==> src/rtl/spi_slave_regbridge_if.sv <==
// spi_slave_regbridge_if: SPI pins plus fabric register bus of the SPI register bridge.
//   spi_sclk/spi_ss_n/spi_mosi : from SPI master
//   spi_miso/spi_miso_oe       : to SPI master (tristate resolved at top level)
//   reg_addr/reg_wdata/reg_wr/reg_rd : register strobes toward fabric logic
//   reg_rdata                  : read data from fabric, valid 1 clk after reg_rd
//   frame_active/frame_err     : frame status
interface spi_slave_regbridge_if #(parameter int ADDR_W = 7);
    logic              spi_sclk;
    logic              spi_ss_n;
    logic              spi_mosi;
    logic              spi_miso;
    logic              spi_miso_oe;
    logic [ADDR_W-1:0] reg_addr;
    logic [7:0]        reg_wdata;
    logic              reg_wr;
    logic              reg_rd;
    logic [7:0]        reg_rdata;
    logic              frame_active;
    logic              frame_err;
    modport slave (
        input  spi_sclk, spi_ss_n, spi_mosi, reg_rdata,
        output spi_miso, spi_miso_oe, reg_addr, reg_wdata, reg_wr, reg_rd, frame_active, frame_err
    );
    modport master (
        output spi_sclk, spi_ss_n, spi_mosi, reg_rdata,
        input  spi_miso, spi_miso_oe, reg_addr, reg_wdata, reg_wr, reg_rd, frame_active, frame_err
    );
endinterface

==> src/rtl/spi_slave_regbridge.sv <==
// spi_slave_regbridge: oversampled SPI mode-0 slave turning {rw,addr} + data bytes into register strobes.
//   clk_clk       : fabric clock (>= 8x SCLK)
//   reset_reset_n : asynchronous active-low reset
//   bus           : slave modport carrying SPI pins, register bus and frame status
module spi_slave_regbridge #(
    parameter int ADDR_W      = 7,
    parameter int SYNC_STAGES = 2
) (
    input logic                   clk_clk,
    input logic                   reset_reset_n,
    spi_slave_regbridge_if.slave  bus
);
    localparam logic [1:0] S_IDLE  = 2'd0;
    localparam logic [1:0] S_CMD   = 2'd1;
    localparam logic [1:0] S_WDATA = 2'd2;
    localparam logic [1:0] S_RDATA = 2'd3;
    logic [SYNC_STAGES-1:0] r_sclk_sync, r_mosi_sync, r_ss_sync, r_vld;
    logic                   r_sclk_prev, r_armed;
    logic [1:0]             r_state;
    logic [2:0]             r_bitcnt;
    logic [6:0]             r_rx;
    logic [7:0]             r_tx, r_wdata;
    logic [ADDR_W-1:0]      r_addr;
    logic                   r_wr, r_rd, r_cap, r_inc, r_err;
    logic                   w_sclk, w_ss, w_mosi, w_sel, w_act, w_rise, w_fall, w_done, w_end;
    logic [7:0]             w_byte;
    assign w_sclk = r_sclk_sync[SYNC_STAGES-1];
    assign w_ss   = r_ss_sync[SYNC_STAGES-1];
    assign w_mosi = r_mosi_sync[SYNC_STAGES-1];
    // A frame only counts once ss_n has been seen high with a fully refilled synchronizer,
    // so a reset in the middle of a frame ignores the rest of that frame.
    assign w_sel  = ~w_ss & r_armed;
    assign w_act  = w_sel & (r_state != S_IDLE);
    assign w_rise = w_act & w_sclk & ~r_sclk_prev;
    assign w_fall = w_act & ~w_sclk & r_sclk_prev;
    assign w_done = w_rise & (r_bitcnt == 3'd7);
    assign w_end  = w_ss & (r_state != S_IDLE);
    assign w_byte = {r_rx, w_mosi};
    assign bus.frame_active = w_sel;
    assign bus.spi_miso_oe  = w_sel;
    assign bus.spi_miso     = (r_state == S_RDATA) & r_tx[7];
    assign bus.reg_addr     = r_addr;
    assign bus.reg_wdata    = r_wdata;
    assign bus.reg_wr       = r_wr;
    assign bus.reg_rd       = r_rd;
    assign bus.frame_err    = r_err;
    always_ff @(posedge clk_clk or negedge reset_reset_n) begin
        if (!reset_reset_n) begin
            r_sclk_sync <= '0;
            r_mosi_sync <= '0;
            r_ss_sync   <= '1;
            r_vld       <= '0;
            r_sclk_prev <= 1'b0;
            r_armed     <= 1'b0;
            r_state     <= S_IDLE;
            r_bitcnt    <= 3'd0;
            r_rx        <= '0;
            r_tx        <= '0;
            r_wdata     <= '0;
            r_addr      <= '0;
            r_wr        <= 1'b0;
            r_rd        <= 1'b0;
            r_cap       <= 1'b0;
            r_inc       <= 1'b0;
            r_err       <= 1'b0;
        end else begin
            r_sclk_sync <= {r_sclk_sync[SYNC_STAGES-2:0], bus.spi_sclk};
            r_mosi_sync <= {r_mosi_sync[SYNC_STAGES-2:0], bus.spi_mosi};
            r_ss_sync   <= {r_ss_sync[SYNC_STAGES-2:0], bus.spi_ss_n};
            r_vld       <= {r_vld[SYNC_STAGES-2:0], 1'b1};
            r_sclk_prev <= w_sclk;
            if (r_vld[SYNC_STAGES-1] & w_ss) r_armed <= 1'b1;
            r_wr  <= 1'b0;
            r_rd  <= 1'b0;
            r_err <= 1'b0;
            r_inc <= 1'b0;
            r_cap <= r_rd;
            // The fall right after a byte's last rise must present the freshly captured MSB, so no shift then.
            if (r_cap) r_tx <= bus.reg_rdata;
            else if (w_fall & (r_state == S_RDATA) & (r_bitcnt != 3'd0)) r_tx <= {r_tx[6:0], 1'b0};
            if (r_inc) r_addr <= r_addr + ADDR_W'(1);
            if (w_rise) begin
                r_rx     <= w_byte[6:0];
                r_bitcnt <= r_bitcnt + 3'd1;
            end
            if (w_end) begin
                r_state  <= S_IDLE;
                r_bitcnt <= 3'd0;
                r_err    <= (r_bitcnt != 3'd0);
            end else if (r_state == S_IDLE) begin
                if (w_sel) begin
                    r_state  <= S_CMD;
                    r_bitcnt <= 3'd0;
                    r_tx     <= '0;
                end
            end else if (w_done) begin
                if (r_state == S_CMD) begin
                    r_addr  <= w_byte[ADDR_W-1:0];
                    r_rd    <= w_byte[7];
                    r_state <= w_byte[7] ? S_RDATA : S_WDATA;
                end else if (r_state == S_WDATA) begin
                    r_wr    <= 1'b1;
                    r_wdata <= w_byte;
                    r_inc   <= 1'b1;
                end else begin
                    r_addr  <= r_addr + ADDR_W'(1);
                    r_rd    <= 1'b1;
                end
            end
        end
    end
endmodule

==> src/flat_wrapper.sv <==
// flat-port wrapper written by rule: the top's interface ports become plain ports
module spi_slave_regbridge_flat 
#(
    parameter int ADDR_W      = 7,
    parameter int SYNC_STAGES = 2
)
  (clk_clk, reset_reset_n, bus_spi_sclk, bus_spi_ss_n, bus_spi_mosi, bus_reg_rdata, bus_spi_miso, bus_spi_miso_oe, bus_reg_addr, bus_reg_wdata, bus_reg_wr, bus_reg_rd, bus_frame_active, bus_frame_err);
  spi_slave_regbridge_if #(.ADDR_W(ADDR_W)) bus_i ();
  input logic clk_clk;
  input logic reset_reset_n;
  input wire logic [$bits(bus_i.spi_sclk)-1:0] bus_spi_sclk;
  input wire logic [$bits(bus_i.spi_ss_n)-1:0] bus_spi_ss_n;
  input wire logic [$bits(bus_i.spi_mosi)-1:0] bus_spi_mosi;
  input wire logic [$bits(bus_i.reg_rdata)-1:0] bus_reg_rdata;
  output wire logic [$bits(bus_i.spi_miso)-1:0] bus_spi_miso;
  output wire logic [$bits(bus_i.spi_miso_oe)-1:0] bus_spi_miso_oe;
  output wire logic [$bits(bus_i.reg_addr)-1:0] bus_reg_addr;
  output wire logic [$bits(bus_i.reg_wdata)-1:0] bus_reg_wdata;
  output wire logic [$bits(bus_i.reg_wr)-1:0] bus_reg_wr;
  output wire logic [$bits(bus_i.reg_rd)-1:0] bus_reg_rd;
  output wire logic [$bits(bus_i.frame_active)-1:0] bus_frame_active;
  output wire logic [$bits(bus_i.frame_err)-1:0] bus_frame_err;
  assign bus_i.spi_sclk = bus_spi_sclk;
  assign bus_i.spi_ss_n = bus_spi_ss_n;
  assign bus_i.spi_mosi = bus_spi_mosi;
  assign bus_i.reg_rdata = bus_reg_rdata;
  assign bus_spi_miso = bus_i.spi_miso;
  assign bus_spi_miso_oe = bus_i.spi_miso_oe;
  assign bus_reg_addr = bus_i.reg_addr;
  assign bus_reg_wdata = bus_i.reg_wdata;
  assign bus_reg_wr = bus_i.reg_wr;
  assign bus_reg_rd = bus_i.reg_rd;
  assign bus_frame_active = bus_i.frame_active;
  assign bus_frame_err = bus_i.frame_err;
  spi_slave_regbridge #(.ADDR_W(ADDR_W), .SYNC_STAGES(SYNC_STAGES)) u_core (.clk_clk(clk_clk), .reset_reset_n(reset_reset_n), .bus(bus_i));
endmodule
==> config.mk <==
export PLATFORM = asap7
export DESIGN_NAME = spi_slave_regbridge_flat
export DESIGN_NICKNAME = d
export VERILOG_FILES = /design/src/rtl/spi_slave_regbridge_if.sv /design/src/rtl/spi_slave_regbridge.sv /design/src/flat_wrapper.sv
export SDC_FILE = /design/constraint.sdc
export NUM_CORES = 1
export LEC_CHECK = 0
export BUFFER_PORTS_ARGS = -buffer_cell BUFx4_ASAP7_75t_R
export CORE_ASPECT_RATIO = 1.4
export CORE_MARGIN = 3
export CORE_UTILIZATION = 47
export CORNER = TC
export CTS_BUF_LIST = BUFx8_ASAP7_75t_R
export DETAILED_ROUTE_END_ITERATION = 8
export PLACE_DENSITY = 0.67
export SYNTH_ARGS = -nofsm -noshare
export SYNTH_HDL_FRONTEND = slang
export SYNTH_SLANG_ARGS = --single-unit
==> constraint.sdc <==
# times in ps, capacitances in fF
create_clock -name clk_clk -period 584 [get_ports clk_clk]
set_input_delay 0 -clock clk_clk [delete_from_list [all_inputs] [get_ports clk_clk]]
set_output_delay 0 -clock clk_clk [all_outputs]
set_load 0.5 [all_outputs]
Word-level counts from Yosys, hierarchy flattened. Cells that the tools add are included.

Register bits after elaboration: 49. Input port bits: 13. Word-level logic and storage cells: 80.

Add/sub/neg operators: 2. Equality and inequality tests: 5. Multiplexer cells: 32. Bitwise gates (word level): 18. Reductions and logical operators: 7.

Operator list (count): 2-to-1 mux 7 bit (6); 2-to-1 mux 8 bit (5); AND 1 bit (12); 2-to-1 mux 1 bit (12); 2-to-1 mux 3 bit (4); 2-to-1 mux 2 bit (5); nonzero test 3 bit (3); adder 7 x 1 -> 7 bit, second input constant (1); inverter 1 bit (6); AND reduction 5 bit (1); == test 2 bit, second input constant (2); adder 3 x 1 -> 3 bit, second input constant (1); == test 3 bit, second input constant (1); != test 3 x 1 -> 1 bit, second input constant (1); AND reduction 3 bit (1); == test 2 x 1 -> 1 bit, second input constant (1); logical NOT 2 bit (1); nonzero test 2 bit (1).

Longest topological paths before layout. Gate-level depths: netlist of the first run.

Word-level depth: 12. Depth in mapped cells: 7. Mapped depth without buffers: 4.

Worst setup path after synthesis of the first run. Ideal clock, no wire load.

Path type: register to register. Start: reg u_core.r_state[0]. End: reg u_core.r_wdata[0] (netlist: u_core.bus.reg_wdata[0]). Library setup time: 23.8 ps. Data arrival time: 252.3 ps. Required time: 560.2 ps. Slack: 307.9 ps. Cell stages (with the launch flop): 8. Cells stage by stage: DFFASRHQNx1 -> BUFx6f -> AND2x4 -> OR5x1 -> BUFx6f -> OR4x1 -> BUFx3 -> AOI21x1.

Cells in the longest elaborated chain, start to end: 6. Elaborated cells on any way between the ends: 13.

RTL lines: from (decl) (RTL line spi_slave_regbridge.sv:19) `logic [1:0] r_state;`; from (signal assigned) (RTL line spi_slave_regbridge.sv:100) `r_state <= w_byte[7] ? S_RDATA : S_WDATA;`; nonzero test 2 bit (RTL line spi_slave_regbridge.sv:33, spi_slave_regbridge.sv:37); AND 1 bit (RTL line spi_slave_regbridge.sv:33) `assign w_act = w_sel & (r_state != S_IDLE);`; AND 1 bit (2 in series) (RTL line spi_slave_regbridge.sv:34) `assign w_rise = w_act & w_sclk & ~r_sclk_prev;`; AND 1 bit (RTL line spi_slave_regbridge.sv:36) `assign w_done = w_rise & (r_bitcnt == 3'd7);`; AND reduction 5 bit (no source line) *; to (signal assigned) (RTL line spi_slave_regbridge.sv:103) `r_wdata <= w_byte;`; to (decl) (RTL line spi_slave_regbridge.sv:22) `logic [7:0] r_tx, r_wdata;`.

Every way passes the cells marked *; elsewhere a longest branch is shown, timed or not. A chain may end at the register's enable or synchronous reset.

Worst setup path in the final report of the first run.
Start: reg u_core.r_state[1]. End: reg u_core.r_addr[5] (netlist: u_core.bus.reg_addr[5]).

Cells in the longest elaborated chain, start to end: 8. Elaborated cells on any way between the ends: 14.

RTL lines: nonzero test 2 bit (RTL line spi_slave_regbridge.sv:33, spi_slave_regbridge.sv:37); AND 1 bit (RTL line spi_slave_regbridge.sv:33); AND 1 bit (2 in series) (RTL line spi_slave_regbridge.sv:34); AND 1 bit (RTL line spi_slave_regbridge.sv:36); 2-to-1 mux 7 bit (RTL line spi_slave_regbridge.sv:96) `end else if (w_done) begin`; 2-to-1 mux 7 bit (RTL line spi_slave_regbridge.sv:90) `end else if (r_state == S_IDLE) begin`; 2-to-1 mux 7 bit * (RTL line spi_slave_regbridge.sv:86) `if (w_end) begin`; to (signal assigned) (RTL line spi_slave_regbridge.sv:81) `if (r_inc) r_addr <= r_addr + ADDR_W'(1);`; to (signal assigned) (RTL line spi_slave_regbridge.sv:98) `r_addr <= w_byte[ADDR_W-1:0];`; to (signal assigned) (RTL line spi_slave_regbridge.sv:106) `r_addr <= r_addr + ADDR_W'(1);`; to (decl) (RTL line spi_slave_regbridge.sv:23) `logic [ADDR_W-1:0] r_addr;`.

Marks and branches as above.

==> results of run 1 <==
[logic make-up after synthesis]
logic type / count (synthesis)
simple gates: 78
buf+inv: 63
compound gates: 57
flops: 49
xor+xnor: 9
other cells: 1
[Yosys cell counts (2+ instances only)]
master and n:
AOI21x1 8, XNOR2x2 7, AO31x2 2, DFFASRHQNx1 49, AND5x1 3, INVx1 46, NAND2x1 13, OAI21x1 5
BUFx2 9, OA21x2 9, AO22x2 2, NOR2x1 4, AO21x1 10, AO22x1 4, OR2x2 4, BUFx6f 2
AND3x1 9, AND4x1 8, OA211x2 3, BUFx3 5, AO32x1 10, OR4x1 4, OR3x1 15, OR5x1 2
XOR2x2 2, AOI211x1 3, AND2x2 13
[layout by cell type, fill, tap and decap left out, types with 10 or more instances in the layout]
master / instances
DFFASRHQNx1: 49
NAND2x1: 13
AND2x2: 13
AO32x1: 10
INVx1: 47
BUFx4: 33
OR3x1: 15
AO21x1: 10
BUFx2: 22
TIEHIx1: 50
[registers in the layout (all words and copies together) (netlist names), 3 cells and up]
name,cells
u_core.r_tx,8
u_core.r_rx,7
u_core.bus.reg_addr,7
u_core.r_bitcnt,3
u_core.bus.reg_wdata,8
[worst max path at each step]
stage / endpoint / slack (ps)
2_1_floorplan: u_core.bus.reg_wdata[0]$_DFFE_PN0P_ / 308
3_3_place_gp: u_core.bus.reg_rd$_DFF_PN0_ / 223
3_5_place_dp: u_core.bus.reg_rd$_DFF_PN0_ / 214
4_1_cts: u_core.bus.reg_addr[0]$_DFF_PN0_ / 213
5_1_grt: u_core.bus.reg_addr[0]$_DFF_PN0_ / 198
6_report: u_core.bus.reg_addr[5]$_DFF_PN0_ / 212
[tightest hold or removal path, delay by kind of cell]
family / cells / cell delay [ps]
AO/OA/AOI/OAI: 1 / 13
buffers and inverters: 2 / 39
AND/OR/NAND/NOR: 1 / 16
[per-stage QoR]
step	power [mW]	cells	hold slack, ps	setup slack, ps	utilization, %
floorplan	0.112	306	-26.7	308	-
global placement	0.118	399	12.6	223	57.2
global route	0.194	429	3.37	198	60.8
CTS	0.189	429	2.88	213	60.8
finish	0.188	429	3.30	212	60.8
detailed placement	0.118	399	12.6	214	57.2
[final cells by class]
cell class                 instances  area [µm²]  area share, %
clock buffer                       6        1.05           2.24
clock inverter                     2       0.117          0.249
inverter                          47        2.07           4.43
multi-input combinational        144        15.6           33.3
sequential                        49        18.6           39.7
tap                               76        2.22           4.74
tie                               50        2.19           4.67
timing repair buffer              55        4.97           10.6
[power breakdown]
group	internal, mW	leakage (nW)	switching, mW
clock network	0.0360	1.53	0.0323
logic	0.0174	25.8	0.0177
registers	0.0758	7.63	0.00852
[per-layer routing]
metal / vias up / track usage (%) / share of wire [%]
M5: 0 / 1.39 / 3.0
M1: 1004 / - / -
M3: 126 / 8.15 / 50
M2: 1483 / 8.60 / 37
M7: - / 0 / 0
M6: 0 / 0 / 0
M4: 28 / 1.92 / 9.9
[repair_timing]
| action | CTS | global route |
|---|---|---|
| setup buffers | 0 | 0 |
| endpoints found under the hold margin | 60 | 0 |
| hold buffers | 22 | 0 |
==> metrics.cfg, run 1 <==
[detailed_routing]
routed_wl_um = 756
route.m3.wl_um = 379
avgViaCountPerCell = 6.16
routedLengthm2_um = 277
drt_iter0_drc = 63
dr.pass1.iters = 4
drc = 0
ant_nets = 0
routed-wl-m4_um = 75
vias = 2641
wl_per_cell_um = 1.76

[sta]
tightest_slew_ps = 210
tns_ps = 0
period_share_pct = 63.7
hold_viol = 0
period_needed_ps = 372
rsz0062_at_grt = no
slew_headroom_pct = 34.2
maxSlewViolCount = 0
setup_viol_count_final = 0
finClkSkew_ps = 2.50
fmax_ghz = 2.69

[worst_setup_path]
path_class = flop to flop
critPathBufInv = 0
r2r_end = u_core.bus.reg_addr[5]$_DFF_PN0_
rr_startpoint = u_core.r_state[1]$_DFFE_PN0P_
cp.required_ps = 616
worst-r2r-cell-count = 4
slowest_delay_ps = 115
rrSetupSlack_ps = 212
path_depth = 4
arrival_ps = 404
path_max_fanout = 23
crit_slowest_cell = AND5x1
path_delay_family = simple AND/OR/NAND/NOR gates
startpoint = u_core.r_state[1]$_DFFE_PN0P_
start_kind = flop
crit_path_cell_trace = NAND2x1 -> AND5x1 -> AND3x1 -> AO32x1
endpoint_kind = flop

[cells_and_area]
fillers = 434
area_growth_pct = 24.2
final_layout_size_suffix_gt1_share_pct = 30.6
fin_area_um2 = 46.8
nets = 365
num_antenna_cells = 0

[synthesis]
synth_top_area_share_pct = 49.3
synth_xor_area_share_pct = 3.83
ys.flop_type = DFFASRHQNx1
synth_area_leader_cell = DFFASRHQNx1
ys_seq_area_share_pct = 49.3
synth_compound_area_share_pct = 18.2
yosys.area_share.simple_pct = 19.4
synth_cells = 257
synth_comb_area_leader = simple AND/OR/NAND/NOR gates
synth_fa_ha_area_share_pct = 0
synth.ff_latch_count = 49
syn_area_um2 = 37.7
synth_area_leaders = DFFASRHQNx1, INVx1, OR3x1
yosys_warnings = 1
synth-async-reset-ratio_pct = 100
synth.distinct_cells = 33
syn_avg_cell_area_um2 = 0.147

[floorplanning]
core-area_um2 = 77.0
start_util_pct = 48.9
boundaryPins = 34
dieArea_um2 = 225
rows = 38
die_y_um = 16.6
fp.dieW_um = 13.6

[power_and_ir_drop]
power.density_nw_per_um2 = 4010
p_leak_nw = 35.0
ir_drop_v = 0.00142

[min_path]
worst_hold_path.endpoint = u_core.r_tx[5]$_DFF_PN0_
whs_path_depth = 4
min_from = bus_reg_rdata[5]
hold_path_class = primary input to flop

[placed_design]
gp_congestion = 0.541
place_hpwl_um = 551
io_buffers = 33
placed_area_um2 = 44.0

[clocking]
cts_sinks = 49
clkLatencyLatePin_ps = 49
clockBufferDepth = 2
numCtsBuffers = 5
cts_tree = built
cts_root_buf = BUFx8
cts_resized = 0
htreeDepth = 2
clkTransAtPathRegs_ps = 18

[status]
status = finished clean

[grt]
grt_pass1_vias = 2461
grt-ovfl-total = 0
grt_usage_pct = 4.12
grt_first_pass_wirelength_um = 1220
grt_max_degree = 48

[flow_run]
drv_cap = 0

(Power assumes the default switching activity.)
==> run 2: changes to the inputs <==
--- a/config.mk
+++ b/config.mk
@@ -12,7 +12,7 @@
 export CORNER = TC
 export CTS_BUF_LIST = BUFx8_ASAP7_75t_R
 export DETAILED_ROUTE_END_ITERATION = 8
-export PLACE_DENSITY = 0.67
+export PLACE_DENSITY = 0.7
 export SYNTH_ARGS = -nofsm -noshare
 export SYNTH_HDL_FRONTEND = slang
 export SYNTH_SLANG_ARGS = --single-unit
==> constraint.sdc (replaced) <==
# times in ps, capacitances in fF
create_clock -name clk_clk -period 336 [get_ports clk_clk]
set_input_delay 0 -clock clk_clk [delete_from_list [all_inputs] [get_ports clk_clk]]
set_output_delay 0 -clock clk_clk [all_outputs]
set_load 0.5 [all_outputs]
==> metrics.cfg, run 2 (synthesis results as in run 1) <==
[cells_and_area]
final_common_cell = TIEHIx1
nets = 373
fillers = 432
final_cell_mix = TIEHIx1, DFFASRHQNx1, INVx1
area_growth_pct = 26.0
num_antenna_cells = 0
final_layout_size_suffix_gt1_share_pct = 32.2

[sta]
fmax_ghz = 3.52
tightest_slew_ps = 211
rsz0062_at_grt = no
setup_viol_count_final = 0
period_needed_ps = 284
slew_headroom_pct = 34.0
period_share_pct = 84.5
maxSlewViolCount = 0
hold_viol = 0
tns_ps = 0
hold_slack_ps = 3.11
finClkSkew_ps = 2.58

[worst_setup_path]
start_kind = flop
rrSetupSlack_ps = 52
path_class = flop to flop
startpoint = u_core.r_state[1]$_DFFE_PN0P_
rr_startpoint = u_core.r_state[1]$_DFFE_PN0P_
path_max_fanout = 9
cp.required_ps = 365
worst-r2r-cell-count = 4
arrival_ps = 313
r2r_end = u_core.bus.reg_wdata[7]$_DFFE_PN0P_
endpoint_kind = flop

[power_and_ir_drop]
ir_drop_v = 0.00207
power.density_nw_per_um2 = 6860
p_leak_nw = 36.4

[grt]
grt_pass1_vias = 2496
grt-ovfl-total = 0
grt_first_pass_wirelength_um = 1230
grt_max_degree = 48
grt_usage_pct = 4.16

[min_path]
worst_hold_path.endpoint = u_core.r_tx[5]$_DFF_PN0_
hold_path_class = primary input to flop
min_from = bus_reg_rdata[5]
whs_path_depth = 4

[clocking]
cts_tree = built
cts_sinks = 49
clockBufferDepth = 2
cts_resized = 0
htreeDepth = 2
clkTransAtPathRegs_ps = 17
numCtsBuffers = 5
postCtsSetupBuffers = 0
clkLatencyLatePin_ps = 49
cts_root_buf = BUFx8

[placed_design]
gp_congestion = 0.531
place_hpwl_um = 555
io_buffers = 33

[floorplanning]
boundaryPins = 34
dieArea_um2 = 225
start_util_pct = 48.9
die_y_um = 16.6
fp.dieW_um = 13.6
rows = 38
core-area_um2 = 77.0

[detailed_routing]
drc = 0
drt_iter0_drc = 82
dr.pass1.iters = 4
vias = 2650
wl_per_cell_um = 1.74
routed_wl_um = 757
avgViaCountPerCell = 6.08
ant_nets = 0

[status]
status = finished clean

[flow_run]
drv_cap = 0

run 2: cell count changes in the layout (fill, tap and decap cells not counted), sizes merged:
cell	delta
BUF	+8
INV	-1
run 2: repair_timing:
action	in CTS	in global routing
endpoints found under the hold margin	60	0
setup endpoints to repair	0	0
hold buffers	22	0
run 2: per-stage QoR:
stage	area, µm²	cells	total power [mW]	utilization [%]	worst slack [ps]
after global routing	47.5	436	0.338	61.6	44.2
after detailed placement	44.7	407	0.207	58.1	49.2
after CTS	47.5	436	0.328	61.6	51.6
after floorplan	39.8	306	0.194	-	59.9
after global placement	44.7	407	0.206	58.1	53.1
final	47.5	436	0.326	61.6	52.0
run 2: critical path, stage by stage (launching register included):
cell and delay [ps]:
DFFASRHQNx1 74, AND2x4 31, OR5x1 57, OR4x1 76, AOI21x1 22
run 2: power by group:
group | total (mW) | switching [mW] | internal (mW)
combinational | 0.0640 | 0.0325 | 0.0314
sequential | 0.145 | 0.0130 | 0.132
clock | 0.117 | 0.0547 | 0.0623
run 2: per-layer routing:
metal  up-vias  global-route usage (%)  routed length (µm)
M1        1019                       -                   -
M2        1464                    8.22                 252
M3         130                    8.47                 392
M4          37                    2.07                  80
M5           0                    1.48                  32
M6           0                       0                   0
M7           -                       0                   0
run 2: worst max-delay path by stage:
stage / end / slack, ps / depth (start not counted)
finish: u_core.bus.reg_wdata[7]$_DFFE_PN0P_ / 52 / 4
global route: u_core.bus.reg_wdata[2]$_DFFE_PN0P_ / 44 / 4
CTS: u_core.bus.reg_wdata[0]$_DFFE_PN0P_ / 52 / 4
floorplan: u_core.bus.reg_wdata[0]$_DFFE_PN0P_ / 60 / 7
detailed placement: u_core.bus.reg_wdata[0]$_DFFE_PN0P_ / 49 / 4
global placement: u_core.bus.reg_wdata[5]$_DFFE_PN0P_ / 53 / 4
run 2: area by class of cell:
cell class | count | area (µm²) | area share, %
well taps | 76 | 2.22 | 4.67
flip-flops and latches | 49 | 18.6 | 39.1
tie cells | 50 | 2.19 | 4.61
repair buffers | 63 | 5.67 | 12.0
multi-input cells | 144 | 15.6 | 32.9
inverters | 47 | 2.07 | 4.36
clock inverters | 1 | 0.0875 | 0.184
clock buffers | 6 | 1.05 | 2.21
